### src/rtl/riscv_sim_ctrl.sv
// ============================================================================
//  Module      : riscv_sim_ctrl
//  Description : Run controller for riscv_top. Staggers per-domain core resets,
//                counts RUN cycles, detects tohost exit stores, and runs a
//                watchdog that ends the run if the program never exits.
//  Revision    : 1.0  initial release
// ============================================================================
`default_nettype none

module riscv_sim_ctrl #(
    parameter int                ADDR_W         = 32,
    parameter int                DATA_W         = 32,
    parameter int                CNT_W          = 32,
    parameter int                N_RST          = 2,
    parameter int                RESET_CYCLES   = 2,
    parameter int                STAGGER        = 1,
    parameter int                TIMEOUT_CYCLES = 50,
    parameter logic [ADDR_W-1:0] TOHOST_ADDR    = ADDR_W'(32'h0000_0FFC)
) (
    input  logic              clk,
    input  logic              reset,
    input  logic              mem_we,
    input  logic [ADDR_W-1:0] mem_addr,
    input  logic [DATA_W-1:0] mem_wdata,
    output logic [N_RST-1:0]  core_reset,
    output logic              running,
    output logic              done,
    output logic              pass,
    output logic              timeout,
    output logic [DATA_W-2:0] exit_code,
    output logic [CNT_W-1:0]  cycle_count
);

    // Hold-counter value at which the last core domain is released.
    localparam int          c_last_rel = RESET_CYCLES - 1 + (N_RST - 1) * STAGGER;
    localparam int          c_hold_w   = $clog2(c_last_rel + 2);
    localparam bit          c_wd_en    = (TIMEOUT_CYCLES != 0);
    localparam logic [63:0] c_wd_last  = 64'(TIMEOUT_CYCLES) - 64'd1;

    typedef enum logic [1:0] {
        ST_HOLD = 2'd0,
        ST_RUN  = 2'd1,
        ST_DONE = 2'd2
    } state_t;

    state_t              r_state;
    state_t              w_state_nxt;
    logic [c_hold_w-1:0] r_hold;
    logic [N_RST-1:0]    r_core_reset;
    logic [N_RST-1:0]    w_rel_due;
    logic                r_running;
    logic                r_done;
    logic                r_pass;
    logic                r_timeout;
    logic [DATA_W-2:0]   r_exit_code;
    logic [CNT_W-1:0]    r_cycle_count;
    logic                w_exit;
    logic                w_wdog;
    logic                w_hold_end;

    generate
        for (genvar gi = 0; gi < N_RST; gi++) begin : g_core_rst
            localparam int c_rel = RESET_CYCLES - 1 + gi * STAGGER;
            assign w_rel_due[gi] = (r_hold >= c_hold_w'(c_rel));
        end
    endgenerate

    assign w_hold_end = (r_hold >= c_hold_w'(c_last_rel));

    // Stores with bit 0 clear are console/poll traffic and never end the run.
    assign w_exit = (r_state == ST_RUN) && mem_we && (mem_addr == TOHOST_ADDR) && mem_wdata[0];
    assign w_wdog = c_wd_en && (r_state == ST_RUN) && (64'(r_cycle_count) == c_wd_last);

    always_ff @(posedge clk) begin
        if (reset) begin
            r_state <= ST_HOLD;
        end else begin
            r_state <= w_state_nxt;
        end
    end

    always_comb begin
        w_state_nxt = r_state;
        case (r_state)
            ST_HOLD: if (w_hold_end)       w_state_nxt = ST_RUN;
            ST_RUN:  if (w_exit || w_wdog) w_state_nxt = ST_DONE;
            ST_DONE: w_state_nxt = ST_DONE;
            default: w_state_nxt = ST_HOLD;
        endcase
    end

    always_ff @(posedge clk) begin
        if (reset) begin
            r_hold        <= '0;
            r_core_reset  <= '1;
            r_running     <= 1'b0;
            r_done        <= 1'b0;
            r_pass        <= 1'b0;
            r_timeout     <= 1'b0;
            r_exit_code   <= '0;
            r_cycle_count <= '0;
        end else begin
            r_running <= (w_state_nxt == ST_RUN);
            if (r_state == ST_HOLD) begin
                r_hold       <= r_hold + c_hold_w'(1);
                r_core_reset <= r_core_reset & ~w_rel_due;
            end
            if (r_state == ST_RUN) begin
                if (!(&r_cycle_count)) begin
                    r_cycle_count <= r_cycle_count + CNT_W'(1);
                end
                // Exit store takes priority over a coincident watchdog expiry.
                if (w_exit) begin
                    r_done      <= 1'b1;
                    r_exit_code <= mem_wdata[DATA_W-1:1];
                    r_pass      <= ~|mem_wdata[DATA_W-1:1];
                    r_timeout   <= 1'b0;
                end else if (w_wdog) begin
                    r_done      <= 1'b1;
                    r_exit_code <= '0;
                    r_pass      <= 1'b0;
                    r_timeout   <= 1'b1;
                end
            end
        end
    end

    assign core_reset  = r_core_reset;
    assign running     = r_running;
    assign done        = r_done;
    assign pass        = r_pass;
    assign timeout     = r_timeout;
    assign exit_code   = r_exit_code;
    assign cycle_count = r_cycle_count;

endmodule

`default_nettype wire

### config.mk
export PLATFORM = ihp-sg13g2
export DESIGN_NAME = riscv_sim_ctrl
export DESIGN_NICKNAME = d
export VERILOG_FILES = /design/src/rtl/riscv_sim_ctrl.sv
export SDC_FILE = /design/constraint.sdc
export NUM_CORES = 1
export LEC_CHECK = 0
export ABC_AREA = 1
export BUFFER_PORTS_ARGS = -buffer_cell sg13g2_buf_1
export CAP_MARGIN = 20
export CORE_ASPECT_RATIO = 1.25
export CORE_MARGIN = 35
export CORE_UTILIZATION = 40
export CTS_CLUSTER_SIZE = 7
export DETAILED_ROUTE_END_ITERATION = 7
export HOLD_SLACK_MARGIN = 0.05
export PLACE_DENSITY = 0.74
export SETUP_SLACK_MARGIN = 0.15
export SLEW_MARGIN = 15
export SYNTH_ARGS = -nofsm -noshare
export SYNTH_HDL_FRONTEND = slang
export SYNTH_SLANG_ARGS = --single-unit
export TNS_END_PERCENT = 10
### constraint.sdc
create_clock -name clk -period 4.28 [get_ports clk]
set_input_delay 0.428 -clock clk [delete_from_list [all_inputs] [get_ports clk]]
set_output_delay 0.428 -clock clk [all_outputs]
set_load 0.02 [all_outputs]
# Word-level counts from Yosys, hierarchy flattened
# Index checks and enable logic that the tools add are counted.
[word_totals]
reg_bits = 73
inputBits = 67
out_inout_bits = 69
elab_cells = 43
[classes]
addsub = 2
n_lt_le_gt_ge = 2
n_eq_ne = 5
n_mux = 10
n_bitwise = 3
reduce_logical = 12
[ops]
columns = ["cell", "count"]
rows = [
  ["$mux W31", 2],
  ["$add A32 B1 Y32 const B", 1],
  ["$eq A32 B12 Y1 const B", 1],
  ["$eq A32 B6 Y1 const B", 1],
  ["$reduce_and A32 Y1", 1],
  ["$reduce_or A31 Y1", 1],
  ["$pmux W2 S3", 1],
  ["$mux W1", 5],
  ["$eq A2 B1 Y1 const B", 2],
  ["$logic_and A1 B1 Y1", 4],
  ["$mux W2", 2],
  ["$reduce_and A2 Y1", 2],
  ["$add A2 B1 Y2 const B", 1],
  ["$and A2 B2 Y2", 1],
  ["$eq A2 B2 Y1 const B", 1],
  ["$ge A2 B1 Y1 const B", 1],
  ["$ge A2 B2 Y1 const B", 1],
  ["$logic_not A2 Y1", 1],
  ["$not A2 Y2", 1],
  ["$reduce_bool A2 Y1", 1],
  ["$logic_not A1 Y1", 1],
  ["$logic_or A1 B1 Y1", 1],
  ["$not A1 Y1", 1],
]

# Longest topological paths before layout
# Gate-level depths: netlist (run 1).
[depth]
word_depth = 8
depth_mapped = 13
ltp_nobuf = 12

# Worst setup path after synthesis (run 1)
# OpenSTA, ideal clock, no wires.
[synth_timing]
path_kind = "register to register"
start = "register r_cycle_count[1] (netlist: cycle_count[1])"
end = "register r_cycle_count[23] (netlist: cycle_count[23])"
setup_ps = 123
t_arrival_ps = 1514
required_ps = 4157
setup_slack_ps = 2643
path_stages_with_launch = 12
path_buffers = 1
period_less_slack_ps = 1637
path_cell_list = "dfrbpq_1 nand2_2 nor2_2 nand3_1 nor3_2 nand4_1 nor3_2 nand3_1 buf_4 nand3_1 nand2_1 a21oi_2"
[synth_via]
elab_chain_cells = 3
elab_cells_between_ends = 4
cone_classes = "1 x add/sub; 1 x bitwise; 2 x reduce/logical"
[synth_lines]
columns = ["item", "line_no", "source"]
rows = [
  ["from (decl)", "56", "logic [CNT_W-1:0] r_cycle_count;"],
  ["from (signal assigned)", "110", "r_cycle_count <= r_cycle_count + CNT_W'(1);"],
  ["parallel branches: the longest is 3 deep, another holds $add A32 B1 Y32", "-", ""],
]
# Parallel ways; which one is timed is not known.
# A chain may end at the register's enable or synchronous reset.

# Final worst setup path (run 1)
[layout_timing]
start = "register r_cycle_count[5] (netlist: cycle_count[5])"
end = "register r_cycle_count[10] (netlist: cycle_count[10])"
# Same word-level chain as after synthesis.

==> impl_metrics.env, run 1 <==
export IMPL_cts_buffers=17
export IMPL_grt_pass1_wl_um=26800
export IMPL_coreArea_sq_um=16200
export IMPL_cts_hold_buffers=0
export IMPL_r2r_end="cycle_count[10]"
export IMPL_yosysSeqAreaShare_pct=52.0
export IMPL_die_area_sq_um=40200
export IMPL_tritoncts="built"
export IMPL_nets=754
export IMPL_tns_ps=0
export IMPL_cap_viol_max_count=0
export IMPL_ys_flop_type="dfrbpq_1"
export IMPL_ys_seq_elements=72
export IMPL_num_vias=3669
export IMPL_crit_path_max_fanout=8
export IMPL_reg2reg_slack_ps=2160
export IMPL_antenna_found_initial=0
export IMPL_drc=0
export IMPL_vias_per_cell=5.29
export IMPL_hold_class="reg -> reg"
export IMPL_worstReg2RegStart="cycle_count[5]"
export IMPL_post_cts_setup_buffer_count=0
export IMPL_start_util_pct=41.7
export IMPL_cp_end_kind="flop"
export IMPL_io_buffers=135
export IMPL_rsz0062_at_grt="no"
export IMPL_grt_pass1_vias=3762
export IMPL_layout_min_cycle_time_ps=2120
export IMPL_worstSetupEndpoint="cycle_count[10]"
export IMPL_ctsHtreeMaxLevel=4
export IMPL_route_metal3_wl_um=7720
export IMPL_syn_area_sq_um=6780
export IMPL_internal_power_mw=1.51
export IMPL_wl_per_cell_um=25.6
export IMPL_worstPathArrival_ps=2290
export IMPL_synthCells=458
export IMPL_share_comb_of_total_power_pct=4.1
export IMPL_area_growth_syn_to_layout_pct=33.5
export IMPL_rows=37
export IMPL_io_pins=136
export IMPL_tightest_slew_ps=350
export IMPL_clk_latency_ps=290
export IMPL_wl_metal2_um=9690
export IMPL_hold_viol=0
export IMPL_dp_slack_ps=2180
export IMPL_seqPwrFrac_pct=51.6
export IMPL_place_congestion=0.573
export IMPL_worst_setup_path_start_kind="flop"
export IMPL_crit_start="cycle_count[5]"
export IMPL_yosysWarnings=1
export IMPL_dieWidth_um=186
export IMPL_root_buffer="buf_8"
export IMPL_mostFrequentLayoutCell="buf_1"
export IMPL_drive_gt1_share_pct=4.62
export IMPL_clockBufferDepth=2
export IMPL_wl_metal4_um=335
export IMPL_vdd_ir_drop_max_uv=2550
export IMPL_tapcell_inserted=0
export IMPL_diodes=0
export IMPL_drtPass1Iterations=4
export IMPL_clkPwrFrac_pct=44.4
export IMPL_post_cts_resized=0
export IMPL_worstSetupPathType="reg -> reg"
export IMPL_skew_ps=6.48
export IMPL_die_h_um=216
export IMPL_drt_wl_total_um=17700
export IMPL_ff2ff_path_depth=14
export IMPL_ant_nets=0
export IMPL_final_max_slew_viol_count=0
export IMPL_p_sw_share_pct=15.9
export IMPL_setup_viol=0
export IMPL_clock_sinks=72
export IMPL_most_common_layout_cells="buf_1 (160), nand2_1 (139), dfrbpq_1 (72), tiehi (72), a21oi_1 (60)"
export IMPL_p_leak_nw=488
export IMPL_gr_total_overflow=0
export IMPL_clkTransAtPathRegs_ps=30
export IMPL_switchingPower_mw=0.285
export IMPL_track_usage_pct=6.11
export IMPL_timing_slew_headroom_pct=86.1
export IMPL_dp_hpwl_um=15200
export IMPL_synth_cell_types=28
export IMPL_setup_ws_ps=2160
export IMPL_drv_fanout=1
export IMPL_power_density_nw_per_um2=198
export IMPL_critical_path_required_ps=4450
export IMPL_violations="max-fanout violations"
export IMPL_drtIter0Drc=200
export IMPL_max_freq_mhz=471
export IMPL_status="finished, violations left"
export IMPL_grt_max_degree=17
export IMPL_syn_area_per_cell_sq_um=14.8
export IMPL_period_share_pct=49.6
-- through the flow --
stage                     power (mW)  hold slack [ps]  std cells  instance area (sq um)  util, %
after floorplan                0.975              290        529                   7300        -
after global placement          1.00              283        668                   8260     50.8
after detailed placement        1.00              290        668                   8260     50.8
after CTS                       1.80              299        693                   9050     55.7
after global routing            1.85              312        693                   9050     55.7
final                           1.79              297        693                   9050     55.7
-- sequential cells by signal (all words and copies together), names as in the netlist --
name         count
core_reset       2
cycle_count     32
done             1
exit_code       31
pass             1
r_hold           2
r_state          1
running          1
timeout          1
-- cell usage after synthesis (3+ instances only) --
library cell | number | share of area, %
nor2_1 | 18 | 1.9
nand2_1 | 139 | 15
nand2_2 | 6 | 0.96
nand3_1 | 14 | 1.9
nor2b_1 | 8 | 1.1
nand2b_1 | 3 | 0.40
buf_1 | 14 | 1.5
nor2_2 | 4 | 0.64
buf_4 | 3 | 0.64
xnor2_1 | 7 | 1.5
a21oi_1 | 60 | 8.0
dfrbpq_1 | 72 | 52
nand4_1 | 14 | 2.2
nor4_1 | 23 | 3.7
buf_2 | 3 | 0.40
nor3_1 | 10 | 1.3
a21oi_2 | 3 | 0.64
inv_1 | 42 | 3.4
-- cell families after synthesis --
group,synth area share [%]
simple gates,30.6
flops,52.0
compound gates,9.12
buf+inv,6.26
xor+xnor,1.93
other cells,0.107
-- metal layers --
| metal | vias up | part of all wire [%] | GRT usage [%] |
|---|---|---|---|
| Metal2 | 1643 | 55 | 15.7 |
| Metal3 | 63 | 43 | 9.41 |
| Metal5 | - | 0 | 0 |
| Metal4 | 0 | 1.9 | 0 |
| Metal1 | 1963 | - | - |
-- how the worst min path moves through the flow --
stage / from / endpoint / cells after the start
floorplan: r_hold[0] / r_hold[0] / 2
global placement: done / done / 2
detailed placement: exit_code[22] / exit_code[22] / 2
CTS: exit_code[22] / exit_code[22] / 2
global route: exit_code[22] / exit_code[22] / 2
finish: core_reset[0] / core_reset[0] / 2
-- cell type report --
cell class	instances	area [sq um]
clock buffers	17	749
clock inverters	8	43.5
fillers	931	7190
inverters	42	229
multi-input cells	322	2820
flip-flops and latches	72	3530
tie cells	72	523
repair buffers	160	1160
-- worst max-delay path, cell delays in order (launching register included) --
cell      delay [ps]
dfrbpq_1         210
nand2_1          130
nor2b_1          110
nand3_1          200
nor3_2           140
nand4_1          320
nor2_2           110
nand3_1          130
nor2_2            70
nor2_2            60
buf_1            170
buf_1            180
nand2_1           60
nand2_1           50
a21oi_1           60
-- power groups by stage --
stage	registers [mW]	logic, mW	clock network, mW
finish	0.925	0.0730	0.795
global route	0.925	0.0827	0.841
floorplan	0.935	0.0399	0
global placement	0.932	0.0699	0
CTS	0.924	0.0719	0.809
detailed placement	0.932	0.0716	0
Note: power is estimated with default switching activity, not from simulation.
==> run 2, diff against run 1 <==
PLACE_DENSITY = 0.76   (was 0.74)
clock period = 1.8 ns   (was 4.28 ns; I/O delays follow)
==> run 2 against run 1 <==
  * The flow still finishes with violations (max-fanout violations)
  * Highest routed layer unchanged
  * Maximum frequency up 32%
  * Largest cell class unchanged
  * Global-route usage up 0.35 points
  * Critical path type unchanged
  * Sequential cell count unchanged
==> impl_metrics.env, run 2 (synthesized netlist as in run 1, its figures left out) <==
export IMPL_status="finished, violations left"
export IMPL_violations="max-fanout violations"
export IMPL_clkTransAtPathRegs_ps=30
export IMPL_die_h_um=216
export IMPL_dp_hpwl_um=15900
export IMPL_coreArea_sq_um=16200
export IMPL_io_pins=136
export IMPL_wl_per_cell_um=25.9
export IMPL_worstPathArrival_ps=1770
export IMPL_grt_pass1_wl_um=28100
export IMPL_ant_nets=0
export IMPL_rsz0062_at_grt="yes"
export IMPL_tns_ps=0
export IMPL_num_vias=3914
export IMPL_period_share_pct=89.4
export IMPL_power_mw=4.29
export IMPL_route_metal3_wl_um=8090
export IMPL_antenna_found_initial=0
export IMPL_power_density_nw_per_um2=450
export IMPL_drc=0
export IMPL_nets=801
export IMPL_cap_viol_max_count=0
export IMPL_drv_fanout=1
export IMPL_cts_buffers=17
export IMPL_start_util_pct=41.7
export IMPL_root_buffer="buf_8"
export IMPL_seqPwrFrac_pct=51.3
export IMPL_vdd_ir_drop_max_uv=6020
export IMPL_tightest_slew_ps=204
export IMPL_grt_pass1_vias=3939
export IMPL_switchingPower_mw=0.692
export IMPL_fillCellCount=878
export IMPL_mostFrequentLayoutCell="buf_1"
export IMPL_worst_setup_path_start_kind="flop"
export IMPL_multiInputGateArea_sq_um=2900
export IMPL_hold_class="in -> reg"
export IMPL_drtPass1Iterations=4
export IMPL_cp_end_kind="flop"
export IMPL_clk_latency_ps=290
export IMPL_p_leak_nw=469
export IMPL_setup_viol=0
export IMPL_tapcell_inserted=0
export IMPL_place_congestion=0.576
export IMPL_final_max_slew_viol_count=0
export IMPL_worstSetupPathType="reg -> reg"
export IMPL_die_area_sq_um=40200
export IMPL_largest_register_ffs=32
export IMPL_rows=37
export IMPL_critical_path_required_ps=1960
export IMPL_ctsHtreeMaxLevel=4
export IMPL_p_sw_share_pct=16.1
export IMPL_gr_total_overflow=0
export IMPL_share_comb_of_total_power_pct=4.5
export IMPL_drive_gt1_share_pct=9.05
export IMPL_wl_metal4_um=717
export IMPL_most_common_layout_cells="buf_1 (198), nand2_1 (133), tiehi (72)"
export IMPL_max_freq_mhz=622
export IMPL_track_usage_pct=6.46
export IMPL_clkPwrFrac_pct=44.2
export IMPL_ff_latch_area_sq_um=3540
export IMPL_io_buffers=135
export IMPL_tritoncts="built"
export IMPL_clock_sinks=72
export IMPL_internal_power_mw=3.60
export IMPL_grt_max_degree=17
export IMPL_vias_per_cell=5.29
export IMPL_drtIter0Drc=261
export IMPL_dieWidth_um=186
export IMPL_timing_slew_headroom_pct=91.9
export IMPL_skew_ps=3.78
export IMPL_timing_hold_ws_ps=74.1
export IMPL_clockBufferDepth=2
export IMPL_crit_path_max_fanout=8
export IMPL_wl_metal2_um=10400
export IMPL_diodes=0
export IMPL_drt_wl_total_um=19200
export IMPL_layout_min_cycle_time_ps=1610
export IMPL_area_growth_syn_to_layout_pct=40.8
export IMPL_hold_viol=0
-- run 2: final timing paths --
check	endpoint	slack (ps)	start	cells past startpoint
setup / recovery	cycle_count[17]	190	cycle_count[5]	13
hold reg to reg	core_reset[0]	290	core_reset[0]	2
hold / removal	exit_code[28]	70	mem_wdata[29]	3
setup reg to reg	cycle_count[17]	190	cycle_count[5]	13
-- run 2: layout make-up --
class	instances	share of cell area (%)
flip-flops and latches	72	37.1
multi-input cells	322	30.3
repair buffers	207	16.3
clock buffers	17	7.85
tie cells	72	5.48
inverters	42	2.41
clock inverters	8	0.456
-- run 2: repair_timing --
item / 4_1_cts / 5_1_grt
endpoints found under the hold margin: 0 / 0
setup endpoints to repair: 14 / 63
setup buffers: 11 / 16
hold buffers: 0 / 0
resized for setup: 2 / 30
pin swaps: 3 / 18
-- run 2: power by group through the flow --
stage / logic [mW] / clock network, mW / registers, mW
floorplan: 0.0947 / 0 / 2.22
global placement: 0.175 / 0 / 2.22
detailed placement: 0.181 / 0 / 2.22
CTS: 0.182 / 1.93 / 2.20
global route: 0.216 / 2.00 / 2.20
finish: 0.194 / 1.90 / 2.20
-- run 2: worst max-delay path, cell delays in order, from the launching register on --
cell and delay, ps:
dfrbpq_2 190, nand2_2 60, nor2b_2 70, nand3_1 140
nor3_2 120, nand4_1 130, buf_2 120, nor3_2 110
nand3_1 110, buf_2 120, nand2_2 60, buf_8 100
nand2_1 50, a21oi_1 90
-- run 2: per-layer routing --
| layer | vias to the layer above | part of all wire, % | global-route usage [%] |
|---|---|---|---|
| Metal5 | - | 0 | 0 |
| Metal4 | 0 | 3.7 | 0.198 |
| Metal3 | 118 | 42 | 9.84 |
| Metal2 | 1743 | 54 | 16.5 |
| Metal1 | 2053 | - | - |
-- run 2: stage by stage --
| stage | setup WS [ps] | utilization [%] | instance area [sq um] | std cells |
|---|---|---|---|---|
| final | 192 | 58.7 | 9540 | 740 |
| after global routing | 38.6 | 58.7 | 9540 | 740 |
| after CTS | 166 | 57.3 | 9310 | 724 |
| after detailed placement | 108 | 51.9 | 8430 | 688 |
| after global placement | 211 | 51.9 | 8430 | 688 |
| after floorplan | 163 | - | 7300 | 529 |
==> run 3, diff against run 2 <==
CORE_MARGIN = default   (was 35)
==> run 3 against run 2 <==
  * The flow still finishes with violations (max-fanout violations)
  * Sequential share of layout area grew 0.58 points
  * Sequential power about the same
  * Clock power barely moved
  * Critical endpoint is now cycle_count[25]
==> impl_metrics.env, run 3 (synthesized netlist as in run 1, its figures left out) <==
export IMPL_status="finished, violations left"
export IMPL_violations="max-fanout violations"
export IMPL_timing_hold_ws_ps=81.4
export IMPL_tritoncts="built"
export IMPL_clock_sinks=72
export IMPL_drt_wl_total_um=15800
export IMPL_p_sw_share_pct=15.9
export IMPL_cap_viol_max_count=0
export IMPL_worstPathArrival_ps=1750
export IMPL_cp_end_kind="flop"
export IMPL_route_metal3_wl_um=6450
export IMPL_wl_metal2_um=8790
export IMPL_internal_power_mw=3.59
export IMPL_cts_buffers=17
export IMPL_switchingPower_mw=0.678
export IMPL_reg2reg_slack_ps=220
export IMPL_drive_gt1_share_pct=8.01
export IMPL_io_pins=136
export IMPL_cp_common_cell="nand3_1"
export IMPL_die_h_um=181
export IMPL_final_max_slew_viol_count=0
export IMPL_period_share_pct=87.8
export IMPL_drtPass1Iterations=4
export IMPL_largest_register_ffs=32
export IMPL_grt_max_degree=17
export IMPL_vias_per_cell=5.20
export IMPL_critPathMaxStageDelay_ps=220
export IMPL_diodes=0
export IMPL_worstSetupPathType="reg -> reg"
export IMPL_layout_min_cycle_time_ps=1580
export IMPL_worstSetupEndpoint="cycle_count[25]"
export IMPL_power_density_nw_per_um2=455
export IMPL_cp_buffers_inverters=3
export IMPL_placedInstanceArea_sq_um=8440
export IMPL_num_vias=3762
export IMPL_gr_total_overflow=0
export IMPL_coreArea_sq_um=16700
export IMPL_grt_pass1_vias=3858
export IMPL_dp_hpwl_um=13000
export IMPL_drv_fanout=1
export IMPL_path_cells="nor2b_2, nand3_1, nor3_2, nand4_1, buf_2, nor3_2, nand3_1, buf_1, buf_2, nand3_1, nor2b_1, nor2b_1, nor2_1"
export IMPL_clk_latency_ps=290
export IMPL_max_freq_mhz=633
export IMPL_cpLargestDelayFamily="simple AND/OR/NAND/NOR gates"
export IMPL_tapcell_inserted=0
export IMPL_root_buffer="buf_8"
export IMPL_r2r_end="cycle_count[25]"
export IMPL_seqPwrFrac_pct=51.5
export IMPL_grt_pass1_wl_um=24600
export IMPL_crit_path_max_fanout=5
export IMPL_worstReg2RegStart="cycle_count[6]"
export IMPL_hold_class="in -> reg"
export IMPL_p_leak_nw=496
export IMPL_area_growth_syn_to_layout_pct=38.5
export IMPL_wl_per_cell_um=21.9
export IMPL_ff2ff_path_depth=13
export IMPL_ctsHtreeMaxLevel=4
export IMPL_clkPwrFrac_pct=44.2
export IMPL_skew_ps=8.92
export IMPL_die_area_sq_um=27300
export IMPL_io_buffers=135
export IMPL_clockBufferDepth=2
export IMPL_clkTransAtPathRegs_ps=30
export IMPL_track_usage_pct=7.83
export IMPL_drc=0
export IMPL_most_common_layout_cells="buf_1 (181), nand2_1 (138), tiehi (72)"
export IMPL_nets=785
export IMPL_postLayoutCellArea_sq_um=9390
export IMPL_vdd_ir_drop_max_uv=5630
export IMPL_critical_path_depth=13
export IMPL_hold_viol=0
export IMPL_share_comb_of_total_power_pct=4.3
export IMPL_place_congestion=0.556
export IMPL_antenna_found_initial=0
export IMPL_start_util_pct=40.6
export IMPL_dieWidth_um=151
export IMPL_setup_viol=0
export IMPL_rows=38
export IMPL_critical_path_required_ps=1970
export IMPL_crit_start="cycle_count[6]"
export IMPL_min_path_cells=3
export IMPL_ant_nets=0
export IMPL_worst_setup_path_start_kind="flop"
export IMPL_timing_slew_headroom_pct=91.2
export IMPL_wl_metal4_um=565
export IMPL_rsz0062_at_grt="yes"
export IMPL_tightest_slew_ps=222
export IMPL_drtIter0Drc=135
export IMPL_cts_hold_buffers=0
export IMPL_slowest_stage="dfrbpq_1"
export IMPL_mostFrequentLayoutCell="buf_1"
export IMPL_tns_ps=0
-- run 3: cell types whose count changed in the layout (fill, tap and decap cells not counted), moves of 3 or more --
cell / before / now
nand2_2: 12 / 7
nor3_1: 6 / 9
nor4_2: 0 / 3
nand2_1: 133 / 138
nor4_1: 23 / 20
nor3_2: 6 / 3
buf_1: 198 / 181
-- run 3: layer usage --
| metal | global-route usage (%) | vias to the layer above | share of wire, % |
|---|---|---|---|
| Metal5 | 0 | - | 0.11 |
| Metal4 | 0.116 | 2 | 3.6 |
| Metal3 | 11.5 | 90 | 41 |
| Metal2 | 20.8 | 1642 | 56 |
| Metal1 | - | 2028 | - |
-- run 3: worst min-delay path, delay by kind of cell --
family | cells | cell delay (ps)
AOI/OAI and AO/OA | 1 | 50
buffers and inverters | 1 | 60
and+or+nand+nor | 1 | 40
-- run 3: layout make-up --
cell class,instances,area [sq um]
fill,967,7300
sequential,72,3540
multi-input combinational,322,2870
timing repair buffer,191,1430
clock buffer,17,749
tie,72,523
inverter,42,230
clock inverter,8,43.5
-- run 3: per-stage QoR --
stage / setup slack (ps) / total power, mW / cells / utilization [%]
3_3_place_gp: 152 / 2.39 / 690 / 50.5
6_report: 219 / 4.27 / 724 / 56.3
2_1_floorplan: 163 / 2.32 / 529 / -
3_5_place_dp: 88.9 / 2.39 / 691 / 50.6
4_1_cts: 139 / 4.30 / 719 / 55.5
5_1_grt: 112 / 4.39 / 724 / 56.3
-- run 3: what timing repair did --
item                                    in CTS  in global routing
endpoints found under the setup margin      40                 63
gates resized for setup                      1                 24
hold endpoints to repair                     0                  0
setup buffers                                3                  5
pin swaps                                    3                 10
-- run 3: worst min-delay path by stage --
| stage | start | endpoint | slack [ps] |
|---|---|---|---|
| after floorplan | r_hold[0] | r_hold[0] | 290 |
| after global placement | exit_code[25] | exit_code[25] | 290 |
| after detailed placement | exit_code[0] | exit_code[0] | 290 |
| after CTS | mem_wdata[31] | exit_code[30] | 70 |
| after global routing | mem_wdata[12] | exit_code[11] | 70 |
| final | mem_wdata[31] | exit_code[30] | 80 |
-- run 3: power groups by stage --
| stage | clock, mW | sequential [mW] | combinational [mW] |
|---|---|---|---|
| final | 1.89 | 2.20 | 0.183 |
| after global routing | 1.99 | 2.20 | 0.206 |
| after CTS | 1.92 | 2.20 | 0.174 |
| after detailed placement | 0 | 2.22 | 0.174 |
| after global placement | 0 | 2.22 | 0.170 |
| after floorplan | 0 | 2.22 | 0.0947 |
